### config.mk
export PLATFORM = asap7
export DESIGN_NAME = alarm_scheduler
export DESIGN_NICKNAME = d
export VERILOG_FILES = /design/src/rtl/alarm_scheduler.sv
export SDC_FILE = /design/constraint.sdc
export NUM_CORES = 1
export LEC_CHECK = 0
export BUFFER_PORTS_ARGS = -buffer_cell BUFx2_ASAP7_75t_R
export CAP_MARGIN = 20
export CORE_MARGIN = 0.5
export CORE_UTILIZATION = 35
export CORNER = TC
export DETAILED_ROUTE_END_ITERATION = 10
export SLEW_MARGIN = 30
export SYNTH_ARGS = -nofsm -noshare
export SYNTH_HDL_FRONTEND = slang
export SYNTH_SLANG_ARGS = --single-unit
### constraint.sdc
# times in ps, capacitances in fF
create_clock -name clk -period 360 [get_ports clk]
set_input_delay 36 -clock clk [delete_from_list [all_inputs] [get_ports clk]]
set_output_delay 36 -clock clk [all_outputs]
set_load 5 [all_outputs]
### src/rtl/alarm_scheduler.sv
// Alarm scheduler: programmable alarm time, ring / snooze / auto-stop FSM.
//
// Ports:
//   clk, rst_n        system clock, asynchronous active-low reset
//   tick_1s           one-clock pulse per second from the time-of-day counter
//   cur_hour/minute/second  current time of day (binary)
//   alarm_arm         level, 1 = alarm enabled
//   set_hour/minute   one-clock pulses that advance the programmed alarm time
//   snooze, stop      one-clock button pulses
//   alarm_hour/minute programmed alarm time
//   buzzer            buzzer drive
//   ringing/snoozing  1 while in RING / SNOOZE
//   snooze_count      snoozes used in the current alarm event
//
// Build option: define ALARM_BEEP_EN for a 1 s on / 1 s off buzzer pattern
// while ringing; otherwise the buzzer is a steady tone equal to ringing.
module alarm_scheduler #(
  parameter int unsigned SNOOZE_MIN       = 9,
  parameter int unsigned RING_TIMEOUT_MIN = 5,
  parameter int unsigned MAX_SNOOZES      = 3,
  parameter int unsigned RESET_ALARM_HOUR = 7
) (
  input  logic       clk,
  input  logic       rst_n,
  input  logic       tick_1s,
  input  logic [4:0] cur_hour,
  input  logic [5:0] cur_minute,
  input  logic [5:0] cur_second,
  input  logic       alarm_arm,
  input  logic       set_hour,
  input  logic       set_minute,
  input  logic       snooze,
  input  logic       stop,
  output logic [4:0] alarm_hour,
  output logic [5:0] alarm_minute,
  output logic       buzzer,
  output logic       ringing,
  output logic       snoozing,
  output logic [2:0] snooze_count
);

  localparam int unsigned TIMER_W = 11;
  localparam int unsigned CNT_W   = 3;
  localparam int unsigned HOUR_W  = 5;
  localparam int unsigned MIN_W   = 6;

  localparam logic [TIMER_W-1:0] RING_LOAD   = TIMER_W'(RING_TIMEOUT_MIN * 60);
  localparam logic [TIMER_W-1:0] SNOOZE_LOAD = TIMER_W'(SNOOZE_MIN * 60);
  localparam logic [CNT_W-1:0]   MAX_CNT     = CNT_W'(MAX_SNOOZES);
  localparam logic [HOUR_W-1:0]  RST_HOUR    = HOUR_W'(RESET_ALARM_HOUR);

  typedef enum logic [1:0] {
    IDLE   = 2'd0,
    RING   = 2'd1,
    SNOOZE = 2'd2
  } state_t;

  state_t             state_q, state_d;
  logic [HOUR_W-1:0]  hour_d;
  logic [MIN_W-1:0]   minute_d;
  logic [TIMER_W-1:0] ring_tmr_q, ring_tmr_d;
  logic [TIMER_W-1:0] snz_tmr_q, snz_tmr_d;
  logic [CNT_W-1:0]   count_d;
  logic               buzzer_d;
  logic               match;

  assign match = alarm_arm & tick_1s & (cur_hour == alarm_hour) &
                 (cur_minute == alarm_minute) & (cur_second == 6'd0);

  // State and registered outputs
  always_ff @(posedge clk or negedge rst_n) begin
    if (!rst_n) begin
      state_q      <= IDLE;
      alarm_hour   <= RST_HOUR;
      alarm_minute <= '0;
      ring_tmr_q   <= '0;
      snz_tmr_q    <= '0;
      snooze_count <= '0;
      buzzer       <= 1'b0;
      ringing      <= 1'b0;
      snoozing     <= 1'b0;
    end else begin
      state_q      <= state_d;
      alarm_hour   <= hour_d;
      alarm_minute <= minute_d;
      ring_tmr_q   <= ring_tmr_d;
      snz_tmr_q    <= snz_tmr_d;
      snooze_count <= count_d;
      buzzer       <= buzzer_d;
      ringing      <= (state_d == RING);
      snoozing     <= (state_d == SNOOZE);
    end
  end

  // Next-state logic; priority: disarm > stop > snooze > timer expiry > match
  always_comb begin
    state_d    = state_q;
    hour_d     = alarm_hour;
    minute_d   = alarm_minute;
    ring_tmr_d = ring_tmr_q;
    snz_tmr_d  = snz_tmr_q;
    count_d    = snooze_count;
    buzzer_d   = 1'b0;

    // Time setting is independent of the FSM; minute wrap does not carry
    if (set_hour)
      hour_d = (alarm_hour == 5'd23) ? 5'd0 : alarm_hour + 5'd1;
    if (set_minute)
      minute_d = (alarm_minute == 6'd59) ? 6'd0 : alarm_minute + 6'd1;

    if (!alarm_arm) begin
      state_d = IDLE;
      count_d = '0;
    end else begin
      unique case (state_q)
        IDLE: begin
          if (match) begin
            state_d    = RING;
            count_d    = '0;
            ring_tmr_d = RING_LOAD;
          end
        end
        RING: begin
          if (stop) begin
            state_d = IDLE;
            count_d = '0;
          end else if (snooze && (snooze_count < MAX_CNT)) begin
            state_d   = SNOOZE;
            count_d   = snooze_count + 3'd1;
            snz_tmr_d = SNOOZE_LOAD;
          end else if (tick_1s) begin
            // An ignored snooze falls through to the timer
            if (ring_tmr_q == 11'd1) begin
              state_d = IDLE;
              count_d = '0;
            end
            ring_tmr_d = ring_tmr_q - 11'd1;
          end
        end
        SNOOZE: begin
          if (stop) begin
            state_d = IDLE;
            count_d = '0;
          end else if (tick_1s) begin
            if (snz_tmr_q == 11'd1) begin
              state_d    = RING;
              ring_tmr_d = RING_LOAD;
            end
            snz_tmr_d = snz_tmr_q - 11'd1;
          end
        end
        default: begin
          state_d = IDLE;
          count_d = '0;
        end
      endcase
    end

`ifdef ALARM_BEEP_EN
    // Beep starts on at every RING entry, then toggles once per second
    if (state_d == RING) begin
      if (state_q != RING)
        buzzer_d = 1'b1;
      else if (tick_1s)
        buzzer_d = ~buzzer;
      else
        buzzer_d = buzzer;
    end
`else
    buzzer_d = (state_d == RING);
`endif
  end

endmodule

# After elaboration in Yosys (flattened, before gate mapping)
# Index checks and enable logic that the tools add are counted.
# classes
n_reduce_logical	8
bitwise	4
add_sub_neg	5
n_eq_ne	22
magnitude_cmp	1
muxes	33
# ops
op	n
two-way mux 11 bit	11
case mux 11 bit (3 select lines)	1
equality test 11 x 1 -> 1 bit (second input constant)	2
case mux 11 bit (2 select lines)	1
subtractor 11 x 1 -> 11 bit (second input constant)	2
two-way mux 3 bit	7
two-way mux 2 bit	9
!= test 2 bit (second input constant)	8
!= test 5 bit (second input constant)	2
case mux 3 bit (3 select lines)	1
AND reduction 9 bit	1
adder 6 x 1 -> 6 bit (second input constant)	1
equality test 6 bit	1
equality test 6 bit (second input constant)	1
zero test 6 bit	1
two-way mux 6 bit	1
!= test 3 bit (second input constant)	2
case mux 2 bit (3 select lines)	1
AND reduction 6 bit	1
adder 5 x 1 -> 5 bit (second input constant)	1
equality test 5 bit	1
equality test 5 bit (second input constant)	1
two-way mux 5 bit	1
bitwise AND 1 bit	4
other kinds (9)	11
# word_totals
elab_cells	81
output_inout_bits	17
inputBits	25
register_bits	40

# Depth between registers and ports, before layout
# Gate-level depths: netlist (run 1).
# logic_depth
word_depth	8
ltp_mapped	8
mapped_depth_nobuf	6

# Worst setup path after synthesis (run 1)
# No wires, ideal clock.
# synth_path
kind	register -> register
from	register alarm_minute[2]
to	register ring_tmr_q[10]
path_buffers	1
arrival_ps	295.7
setup_time_ps	18.8
t_required_ps	341.2
period_less_slack_ps	314.5
path_stages_with_launch	8
path_slack_ps	45.5
cell_sequence	DFFASRHQNx1 -> XNOR2x2 -> OR4x1 -> OR4x1 -> AOI211x1 -> BUFx6f -> AND3x1 -> OA21x2
# synth_between
elab_chain_len	5
# synth_rtl
element	line	rtl
start: declaration	35	output logic [5:0] alarm_minute,
start signal: assignment	85	alarm_minute <= minute_d;
equality test 6 bit	68	(cur_minute == alarm_minute) & (cur_second == 6'd0);
bitwise AND 1 bit	67	assign match = alarm_arm & tick_1s & (cur_hour == alarm_hour) &
bitwise AND 1 bit	68	
!= test 2 bit (no source line)	n/a	
AND reduction 9 bit (no source line)	n/a	
end signal: assignment	86	ring_tmr_q <= ring_tmr_d;
end: declaration	61	logic [TIMER_W-1:0] ring_tmr_q, ring_tmr_d;
# Every way passes these cells.
# A chain may end at the register's enable or synchronous reset.

# Worst setup path after layout (run 1)
# layout_path
from	register alarm_minute[3]
to	register ring_tmr_q[10]
# Same word-level chain as after synthesis.

==> flow_metrics.py, run 1 <==
metrics = {
    "clock_network": {
        "post-cts-setup-buffers": 0,
        "clk_path_buf_depth": 2,
        "cts_resized": 0,
        "clock_sinks": 37,
        "clk_pin_slew_worst_paths_ps": 37,
        "cts_tree": "built",
        "clockRootBuffer": "BUFx2",
        "clock_latency_ps": 54,
        "cts_hold_buf": 0,
        "cts_buffers": 5,
        "cts_max_level": 2,
    },
    "setup_path": {
        "worst_ep_required_time_ps": 399,
        "crit_type": "flop to flop",
        "end_kind": "flop",
        "start_kind": "flop",
        "worstPathArrival_ps": 380,
        "crit_fanout": 9,
    },
    "floorplan": {
        "start_util": 0.364,
        "num_rows": 35,
        "die_width_um": 10.7,
        "die_area_um2": 115,
        "fp.dieH_um": 10.7,
        "core_area_um2": 91.3,
        "num_io_pins": 42,
    },
    "drt": {
        "drt-initial-drc-count": 34,
        "drt-vias-per-instance": 6.08,
        "dr.pass1.iters": 3,
        "ant_nets": 0,
        "num_vias": 2367,
        "route.detailed.drc": 0,
        "wl_per_cell_um": 1.61,
        "drt_wl_total_um": 627,
    },
    "placed_design": {
        "placed_area_um2": 39.8,
        "place_hpwl_um": 481,
        "port_buffers": 40,
        "place.gp.congestion": 0.552,
    },
    "timing": {
        "rsz0062_at_grt": "no",
        "min_period_ps": 341,
        "setup_violations": 0,
        "tightest_slew_ps": 174,
        "post-route-period-util": 0.948,
        "slew_violations": 0,
        "hold_violations": 0,
        "fin_skew_ps": 5.99,
        "timing.setup.tns_ps": 0,
        "clock.fmax_ghz": 2.93,
        "slew_headroom": 0.457,
    },
    "final_layout": {
        "fillers": 505,
        "drive_gt1_frac": 0.339,
        "n_antenna_cell": 0,
        "nNetsFinal": 343,
        "syn2layout_area_growth_pct": 22.5,
        "final_area_um2": 40.7,
    },
    "pwr": {
        "powerDensity_nw_per_um2": 10000,
        "ir_drop_uv": 2470,
        "p_leak_nw": 30.9,
    },
    "logic_synthesis": {
        "synth.cell_area_um2": 33.2,
        "async_flop_share": 1.00,
        "ys_ff_latch": 37,
        "syn_area_per_cell_um2": 0.142,
        "yosysSeqAreaShare": 0.422,
        "ys_types": 29,
        "synthCells": 234,
        "ys_warn_count": 1,
        "synthFlopType": "DFFASRHQNx1",
    },
    "global_route": {
        "overflow": 0,
        "grt_first_pass_wirelength_mm": 1.04,
        "track_usage": 0.0717,
        "grt_pass1_vias": 2296,
        "grt_max_degree": 38,
    },
    "status": {
        "status": "complete, no violations",
    },
    "min_path": {
        "hold_path_class": "input pin to flop",
    },
    "flow_run": {
        "max_cap_viol_count": 0,
    },
}
==> final cells by class <==
class	instances	area, µm²	area share
tie	38	1.66	0.0408
inverter	27	1.18	0.0290
sequential	37	14.0	0.345
timing repair buffer	49	3.70	0.0910
tap	70	2.04	0.0501
multi-input combinational	160	17.2	0.422
clock buffer	8	0.919	0.0226
==> kinds of logic after synthesis <==
| group | after synthesis | share of synthesized area |
|---|---|---|
| other | 2 | 0.00263 |
| XOR/XNOR | 20 | 0.0965 |
| buffers and inverters | 35 | 0.0588 |
| flip-flops | 37 | 0.422 |
| AND/OR/NAND/NOR | 87 | 0.243 |
| AO/OA/AOI/OAI | 53 | 0.177 |
==> sequential cells by signal, summed over array words and instances, names as in the netlist <==
name / cells
ring_tmr_q: 11
snz_tmr_q: 11
alarm_minute: 6
alarm_hour: 5
snooze_count: 2
ringing: 1
snoozing: 1
==> metal layers <==
metal	wire (µm)	global-route usage	vias to the layer above
M7	0	0	-
M6	0	0	0
M5	8	0.0149	0
M4	49	0.0255	10
M3	273	0.127	106
M2	295	0.187	1312
M1	-	-	939
==> worst paths after layout <==
| kind | to | slack [ps] | depth (start not counted) | start |
|---|---|---|---|---|
| worst max-delay path | ring_tmr_q[10] | 19 | 6 | alarm_minute[3] |
| worst min-delay path | ringing | 6 | 2 | alarm_arm |
| worst max register to register | ring_tmr_q[10] | 19 | 6 | alarm_minute[3] |
| worst min register to register | ring_tmr_q[8] | 55 | 1 | ring_tmr_q[8] |
| max in group asynchronous | alarm_hour[0] | 278 | 1 | rst_n |
| min in group asynchronous | alarm_hour[3] | 8 | 1 | rst_n |
==> stage by stage <==
stage          hold slack (ps)  power (W)  instances  setup WS [ps]   util
6_report                  6.01   0.000408        389           18.7  0.446
5_1_grt                  0.452   0.000423        389           6.07  0.446
4_1_cts                   2.63   0.000410        389           19.8  0.446
3_5_place_dp              57.2   0.000327        381           25.1  0.436
3_3_place_gp              57.3   0.000327        381           29.8  0.436
2_1_floorplan             9.33   0.000282        270           45.5      -
==> placed cells by master (no fill, tap or decap) <==
cell type	n
AND2x2	14
AND3x1	17
AND4x1	9
AND5x1	4
AO211x2	2
AO21x1	19
AO32x1	3
AOI211x1	2
AOI21x1	6
BUFx10	1
BUFx2	45
BUFx3	9
BUFx8	2
DFFASRHQNx1	37
INVx1	27
NAND2x1	14
NAND3x1	1
NOR2x1	6
OA211x2	3
OA21x2	9
OAI21x1	8
OAI22x1	1
OR2x2	3
OR3x1	10
OR4x1	7
OR5x1	2
TIEHIx1	37
TIELOx1	1
XNOR2x2	16
XOR2x2	4
==> cell usage after synthesis, types with 6 or more instances <==
master       instances  share of area
AND2x2              14          0.037
AND3x1              17          0.045
AND4x1               9          0.028
AO21x1              19          0.050
AOI21x1              6          0.021
DFFASRHQNx1         37           0.42
INVx1               27          0.036
NAND2x1             14          0.037
NOR2x1               6          0.016
OA21x2               9          0.028
OAI21x1              8          0.028
OR3x1               10          0.026
OR4x1                7          0.021
XNOR2x2             16          0.077
==> worst max-delay path, stage by stage, from the launching register on <==
cell and delay (ps):
DFFASRHQNx1 77, XNOR2x2 42, OR4x1 40, OR4x1 48, AOI211x1 57, AND3x1 38, OA21x2 21
==> power by group <==
part	switching, W	total [W]	internal (W)
Sequential	0.0000211	0.000151	0.000130
Combinational	0.0000893	0.000172	0.0000831
Clock	0.0000407	0.0000849	0.0000442
(Power assumes the default switching activity.)
==> run 2: changes to the inputs <==
--- a/config.mk
+++ b/config.mk
@@ -7,10 +7,13 @@
 export LEC_CHECK = 0
 export BUFFER_PORTS_ARGS = -buffer_cell BUFx2_ASAP7_75t_R
 export CAP_MARGIN = 20
+export CELL_PAD_IN_SITES_DETAIL_PLACEMENT = 0
+export CELL_PAD_IN_SITES_GLOBAL_PLACEMENT = 1
 export CORE_MARGIN = 0.5
 export CORE_UTILIZATION = 35
 export CORNER = TC
 export DETAILED_ROUTE_END_ITERATION = 10
+export PLACE_DENSITY_LB_ADDON = 0.1
 export SLEW_MARGIN = 30
 export SYNTH_ARGS = -nofsm -noshare
 export SYNTH_HDL_FRONTEND = slang
==> run 2 against run 1 <==
Clock-buffer cell count is 1 lower. Sequential power hardly changed. Via count is 1.6% higher. Critical endpoint unchanged. Clock skew hardly changed. Highest routed layer unchanged. Cell area is 1.0% lower. First-iteration DRC count is 50% lower.
==> flow_metrics.py, run 2 (same netlist as run 1, synthesis figures left out) <==
metrics = {
    "pwr": {
        "p_switching_w": 0.000151,
        "seq_power_share": 0.394,
        "powerDensity_nw_per_um2": 9640,
        "switching_share": 0.388,
        "ir_drop_uv": 1910,
        "power_frac_comb": 0.430,
        "p_clk_frac": 0.176,
        "p_int_w": 0.000238,
        "p_leak_nw": 30.2,
    },
    "drt": {
        "dr.pass1.iters": 2,
        "ant_nets": 0,
        "num_vias": 2404,
        "drt_wl_total_um": 627,
        "wl_per_cell_um": 1.62,
        "drt-initial-drc-count": 17,
        "route.detailed.drc": 0,
        "drt-vias-per-instance": 6.21,
    },
    "flow_run": {
        "max_cap_viol_count": 0,
    },
    "placed_design": {
        "placed_area_um2": 39.6,
        "port_buffers": 40,
        "place.gp.congestion": 0.527,
        "place_hpwl_um": 470,
    },
    "min_path": {
        "worstHoldStart": "set_minute",
        "holdPathStages": 2,
        "min_to": "alarm_minute[0]",
        "hold_path_class": "input pin to flop",
    },
    "global_route": {
        "grt_first_pass_wirelength_mm": 1.04,
        "grt_pass1_vias": 2253,
        "overflow": 0,
        "grt_max_degree": 38,
        "track_usage": 0.0712,
    },
    "setup_path": {
        "end_kind": "flop",
        "ff2ff_path_depth": 7,
        "start_kind": "flop",
        "crit_fanout": 11,
        "worst_r2r_endpoint": "ring_tmr_q[10]",
        "worst_ep_required_time_ps": 396,
        "crit_type": "flop to flop",
        "r2r-start": "alarm_hour[2]",
        "worstPathArrival_ps": 367,
        "timing.reg2reg.setup_slack_ps": 28,
    },
    "clock_network": {
        "clk_pin_slew_worst_paths_ps": 36,
        "cts_tree": "built",
        "cts_max_level": 2,
        "cts_buffers": 5,
        "clockRootBuffer": "BUFx2",
        "post-cts-setup-buffers": 0,
        "clock_latency_ps": 53,
        "clock_sinks": 37,
        "clk_path_buf_depth": 2,
        "cts_resized": 0,
        "cts_hold_buf": 0,
    },
    "timing": {
        "post-route-period-util": 0.921,
        "min_period_ps": 332,
        "clock.fmax_ghz": 3.02,
        "slew_headroom": 0.458,
        "rsz0062_at_grt": "no",
        "fin_skew_ps": 5.95,
        "hold_violations": 0,
        "slew_violations": 0,
        "setup_violations": 0,
        "timing.setup.tns_ps": 0,
        "tightest_slew_ps": 173,
    },
    "final_layout": {
        "fillers": 498,
        "syn2layout_area_growth_pct": 21.2,
        "drive_gt1_frac": 0.334,
        "nNetsFinal": 341,
        "utilization": 0.441,
        "n_antenna_cell": 0,
        "final_area_um2": 40.3,
        "largestRegisters": "ring_tmr_q x11, snz_tmr_q x11, alarm_minute x6",
        "final_cell_mix": "BUFx2, DFFASRHQNx1, TIEHIx1, INVx1, AO21x1",
        "layout_commonest_cell": "BUFx2",
    },
    "floorplan": {
        "core_area_um2": 91.3,
        "fp.dieH_um": 10.7,
        "start_util": 0.364,
        "num_io_pins": 42,
        "die_area_um2": 115,
        "num_rows": 35,
        "die_width_um": 10.7,
    },
    "status": {
        "status": "complete, no violations",
    },
}
-- run 2: cell types whose count changed in the layout (fill, tap and decap cells not counted), sizes merged --
| cell | before | now |
|---|---|---|
| BUF | 57 | 54 |
| INV | 27 | 28 |
-- run 2: through the flow --
| step | total power (W) | hold WS (ps) | cells | setup slack (ps) |
|---|---|---|---|---|
| after CTS | 0.000392 | 2.66 | 387 | 29.2 |
| final | 0.000388 | 4.63 | 387 | 28.3 |
| after global routing | 0.000403 | 0.695 | 387 | 20.2 |
| after detailed placement | 0.000325 | 58.0 | 379 | 39.1 |
| after floorplan | 0.000282 | 9.33 | 270 | 45.5 |
| after global placement | 0.000325 | 57.6 | 379 | 41.3 |
-- run 2: layer usage --
metal | vias to the layer above | global-route usage | wire, µm
M1 | 935 | - | -
M2 | 1344 | 0.180 | 278
M3 | 110 | 0.130 | 288
M4 | 15 | 0.0219 | 48
M5 | 0 | 0.0197 | 11
M6 | 0 | 0 | 0
M7 | - | 0 | 0
-- run 2: power groups by stage --
stage | sequential, W | combinational, W | clock [W]
4_1_cts | 0.000153 | 0.000168 | 0.0000705
6_report | 0.000153 | 0.000167 | 0.0000684
2_1_floorplan | 0.000156 | 0.000126 | 0
5_1_grt | 0.000155 | 0.000175 | 0.0000733
3_3_place_gp | 0.000157 | 0.000168 | 0
3_5_place_dp | 0.000157 | 0.000168 | 0
-- run 2: area by class of cell --
cell class / count / area [µm²] / area share
clock buffers: 7 / 0.612 / 0.0152
clock inverters: 1 / 0.0729 / 0.00181
inverters: 27 / 1.18 / 0.0293
multi-input cells: 160 / 17.2 / 0.426
flip-flops and latches: 37 / 14.0 / 0.348
well taps: 70 / 2.04 / 0.0507
tie cells: 38 / 1.66 / 0.0412
repair buffers: 47 / 3.53 / 0.0876
-- run 2: worst max path at each step --
stage	end	startpoint	slack, ps
3_3_place_gp	ring_tmr_q[10]	alarm_hour[2]	41
4_1_cts	ring_tmr_q[10]	alarm_hour[2]	29
2_1_floorplan	ring_tmr_q[10]	alarm_minute[2]	46
3_5_place_dp	ring_tmr_q[10]	alarm_hour[2]	39
6_report	ring_tmr_q[10]	alarm_hour[2]	28
5_1_grt	ring_tmr_q[10]	alarm_hour[2]	20
-- run 2: worst max-delay path: stages (launching register included) --
cell	delay (ps)
DFFASRHQNx1	77
XNOR2x2	42
OR4x1	40
OR4x1	52
AOI211x1	18
BUFx3	32
AND3x1	28
OA21x2	21
==> run 3: changes to the inputs <==
--- a/config.mk
+++ b/config.mk
@@ -9,10 +9,12 @@
 export CAP_MARGIN = 20
 export CELL_PAD_IN_SITES_DETAIL_PLACEMENT = 0
 export CELL_PAD_IN_SITES_GLOBAL_PLACEMENT = 1
+export CORE_ASPECT_RATIO = 1.2
 export CORE_MARGIN = 0.5
 export CORE_UTILIZATION = 35
 export CORNER = TC
 export DETAILED_ROUTE_END_ITERATION = 10
+export MAX_ROUTING_LAYER = M5
 export PLACE_DENSITY_LB_ADDON = 0.1
 export SLEW_MARGIN = 30
 export SYNTH_ARGS = -nofsm -noshare
==> run 3 against run 2 <==
Combinational power up 3%. Cell area grew 1.7%. Critical path type unchanged. Sequential power hardly changed. Setup slack lost 2.1 ps. Utilization decreased by 0.18 points. Via count shrank 1.3%. Non-clock buffer count increased by 6. Fmax shrank 0.64%. Cell count increased by 3.4%. Critical path depth fell by 1. Wire length increased by 2.7%.
==> flow_metrics.py, run 3 (same netlist as run 1, synthesis figures left out) <==
metrics = {
    "clock_network": {
        "clk_pin_slew_worst_paths_ps": 35,
        "cts_tree": "built",
        "cts_max_level": 2,
        "cts_buffers": 5,
        "clk_path_buf_depth": 2,
        "cts_resized": 0,
        "clock_sinks": 37,
        "clockRootBuffer": "BUFx2",
        "clock_latency_ps": 54,
        "post-cts-setup-buffers": 0,
        "cts_hold_buf": 0,
    },
    "placed_design": {
        "place_hpwl_um": 484,
        "place.gp.congestion": 0.568,
        "placed_area_um2": 40.3,
        "port_buffers": 40,
    },
    "setup_path": {
        "end_kind": "flop",
        "r2r-start": "alarm_hour[2]",
        "worst_r2r_endpoint": "ring_tmr_q[10]",
        "crit_type": "flop to flop",
        "timing.reg2reg.setup_slack_ps": 26,
        "cp_cell_sequence": "XNOR2x2, OR4x1, OR4x1, AOI211x1, AND3x1, OA21x2",
        "critPathSlowestCell": "DFFASRHQNx1",
        "endpoint": "ring_tmr_q[10]",
        "start_kind": "flop",
        "crit_fanout": 9,
        "worst_ep_required_time_ps": 398,
        "max_stage_delay_ps": 77,
        "critical_path.startpoint": "alarm_hour[2]",
        "worstPathArrival_ps": 372,
        "cp_common_cell": "OR4x1",
        "ff2ff_path_depth": 6,
    },
    "timing": {
        "hold_violations": 0,
        "fin_skew_ps": 5.37,
        "min_period_ps": 334,
        "timing.setup.tns_ps": 0,
        "slew_violations": 0,
        "setup_violations": 0,
        "slew_headroom": 0.447,
        "rsz0062_at_grt": "no",
        "tightest_slew_ps": 177,
        "post-route-period-util": 0.927,
        "clock.fmax_ghz": 3.00,
    },
    "global_route": {
        "grtUsagem4": 0.0240,
        "grt_pass1_vias": 2388,
        "top_usage_layer": "M2",
        "use_m3": 0.155,
        "grt_max_degree": 38,
        "grt_first_pass_wirelength_mm": 1.08,
        "overflow": 0,
        "track_usage": 0.0969,
        "m2_usage": 0.163,
    },
    "floorplan": {
        "fp.dieH_um": 11.7,
        "die_area_um2": 116,
        "core_area_um2": 93.3,
        "num_io_pins": 42,
        "die_width_um": 9.90,
        "start_util": 0.356,
        "num_rows": 39,
    },
    "drt": {
        "wl_per_cell_um": 1.61,
        "route.detailed.drc": 0,
        "drt_wl_total_um": 644,
        "drt-vias-per-instance": 5.93,
        "drt-initial-drc-count": 42,
        "num_vias": 2373,
        "dr.pass1.iters": 2,
        "ant_nets": 0,
    },
    "pwr": {
        "powerDensity_nw_per_um2": 9510,
        "p_leak_nw": 31.1,
        "ir_drop_uv": 2100,
    },
    "flow_run": {
        "max_cap_viol_count": 0,
    },
    "final_layout": {
        "syn2layout_area_growth_pct": 23.2,
        "final_cell_mix": "BUFx2, DFFASRHQNx1, TIEHIx1, INVx1, AO21x1",
        "nNetsFinal": 347,
        "layout_commonest_cell": "BUFx2",
        "n_antenna_cell": 0,
        "drive_gt1_frac": 0.345,
        "largestRegisters": "ring_tmr_q x11, snz_tmr_q x11, alarm_minute x6",
        "final_area_um2": 41.0,
    },
    "status": {
        "status": "complete, no violations",
    },
    "min_path": {
        "hold_path_class": "input pin to flop",
    },
}
## run 3: area by class of cell
| class | count | area, µm² |
|---|---|---|
| Multi-Input combinational cell | 160 | 17.2 |
| Timing Repair Buffer | 53 | 4.04 |
| Sequential cell | 37 | 14.0 |
| Tap cell | 78 | 2.27 |
| Inverter | 27 | 1.18 |
| Fill cell | 523 | 52.3 |
| Clock buffer | 7 | 0.612 |
| Tie cell | 38 | 1.66 |
## run 3: how the worst min path moves through the flow
stage	from	end	slack, ps	depth (start not counted)
6_report	set_minute	alarm_minute[0]	5	2
2_1_floorplan	rst_n	alarm_hour[0]	9	0
3_5_place_dp	ring_tmr_q[8]	ring_tmr_q[8]	57	1
3_3_place_gp	ring_tmr_q[8]	ring_tmr_q[8]	58	1
4_1_cts	alarm_arm	ringing	1	2
5_1_grt	set_minute	alarm_minute[0]	0.2	2
## run 3: where the power goes
group / switching [W] / leakage, nW / internal [W] / total [W]
combinational: 0.0000888 / 23.6 / 0.0000834 / 0.000172
sequential: 0.0000220 / 6.78 / 0.000130 / 0.000152
clock: 0.0000395 / 0.648 / 0.0000261 / 0.0000657
total: 0.000150 / 31.1 / 0.000239 / 0.000390
## run 3: critical path, delay by kind of cell, from the launching register on
kind,cells,cell delay [ps]
and+or+nand+nor,3,122
DFF,1,77
AOI/OAI and AO/OA,2,76
xor gates and xnor gates,1,42
## run 3: per-layer routing
layer | vias to the layer above | wire (µm) | part of all wire
M6 | 0 | 0 | 0
M2 | 1316 | 261 | 0.41
M7 | - | 0 | 0
M1 | 946 | - | -
M5 | 0 | 13 | 0.020
M3 | 92 | 337 | 0.52
M4 | 19 | 30 | 0.047
## run 3: per-stage QoR
stage	total power (W)	instances	setup slack (ps)	hold WS (ps)	util
2_1_floorplan	0.000282	270	45.5	9.33	-
3_3_place_gp	0.000329	392	33.9	58.0	0.432
3_5_place_dp	0.000329	392	31.5	56.8	0.432
4_1_cts	0.000394	399	25.7	1.36	0.439
5_1_grt	0.000406	400	14.0	0.166	0.439
6_report	0.000390	400	26.2	4.53	0.439
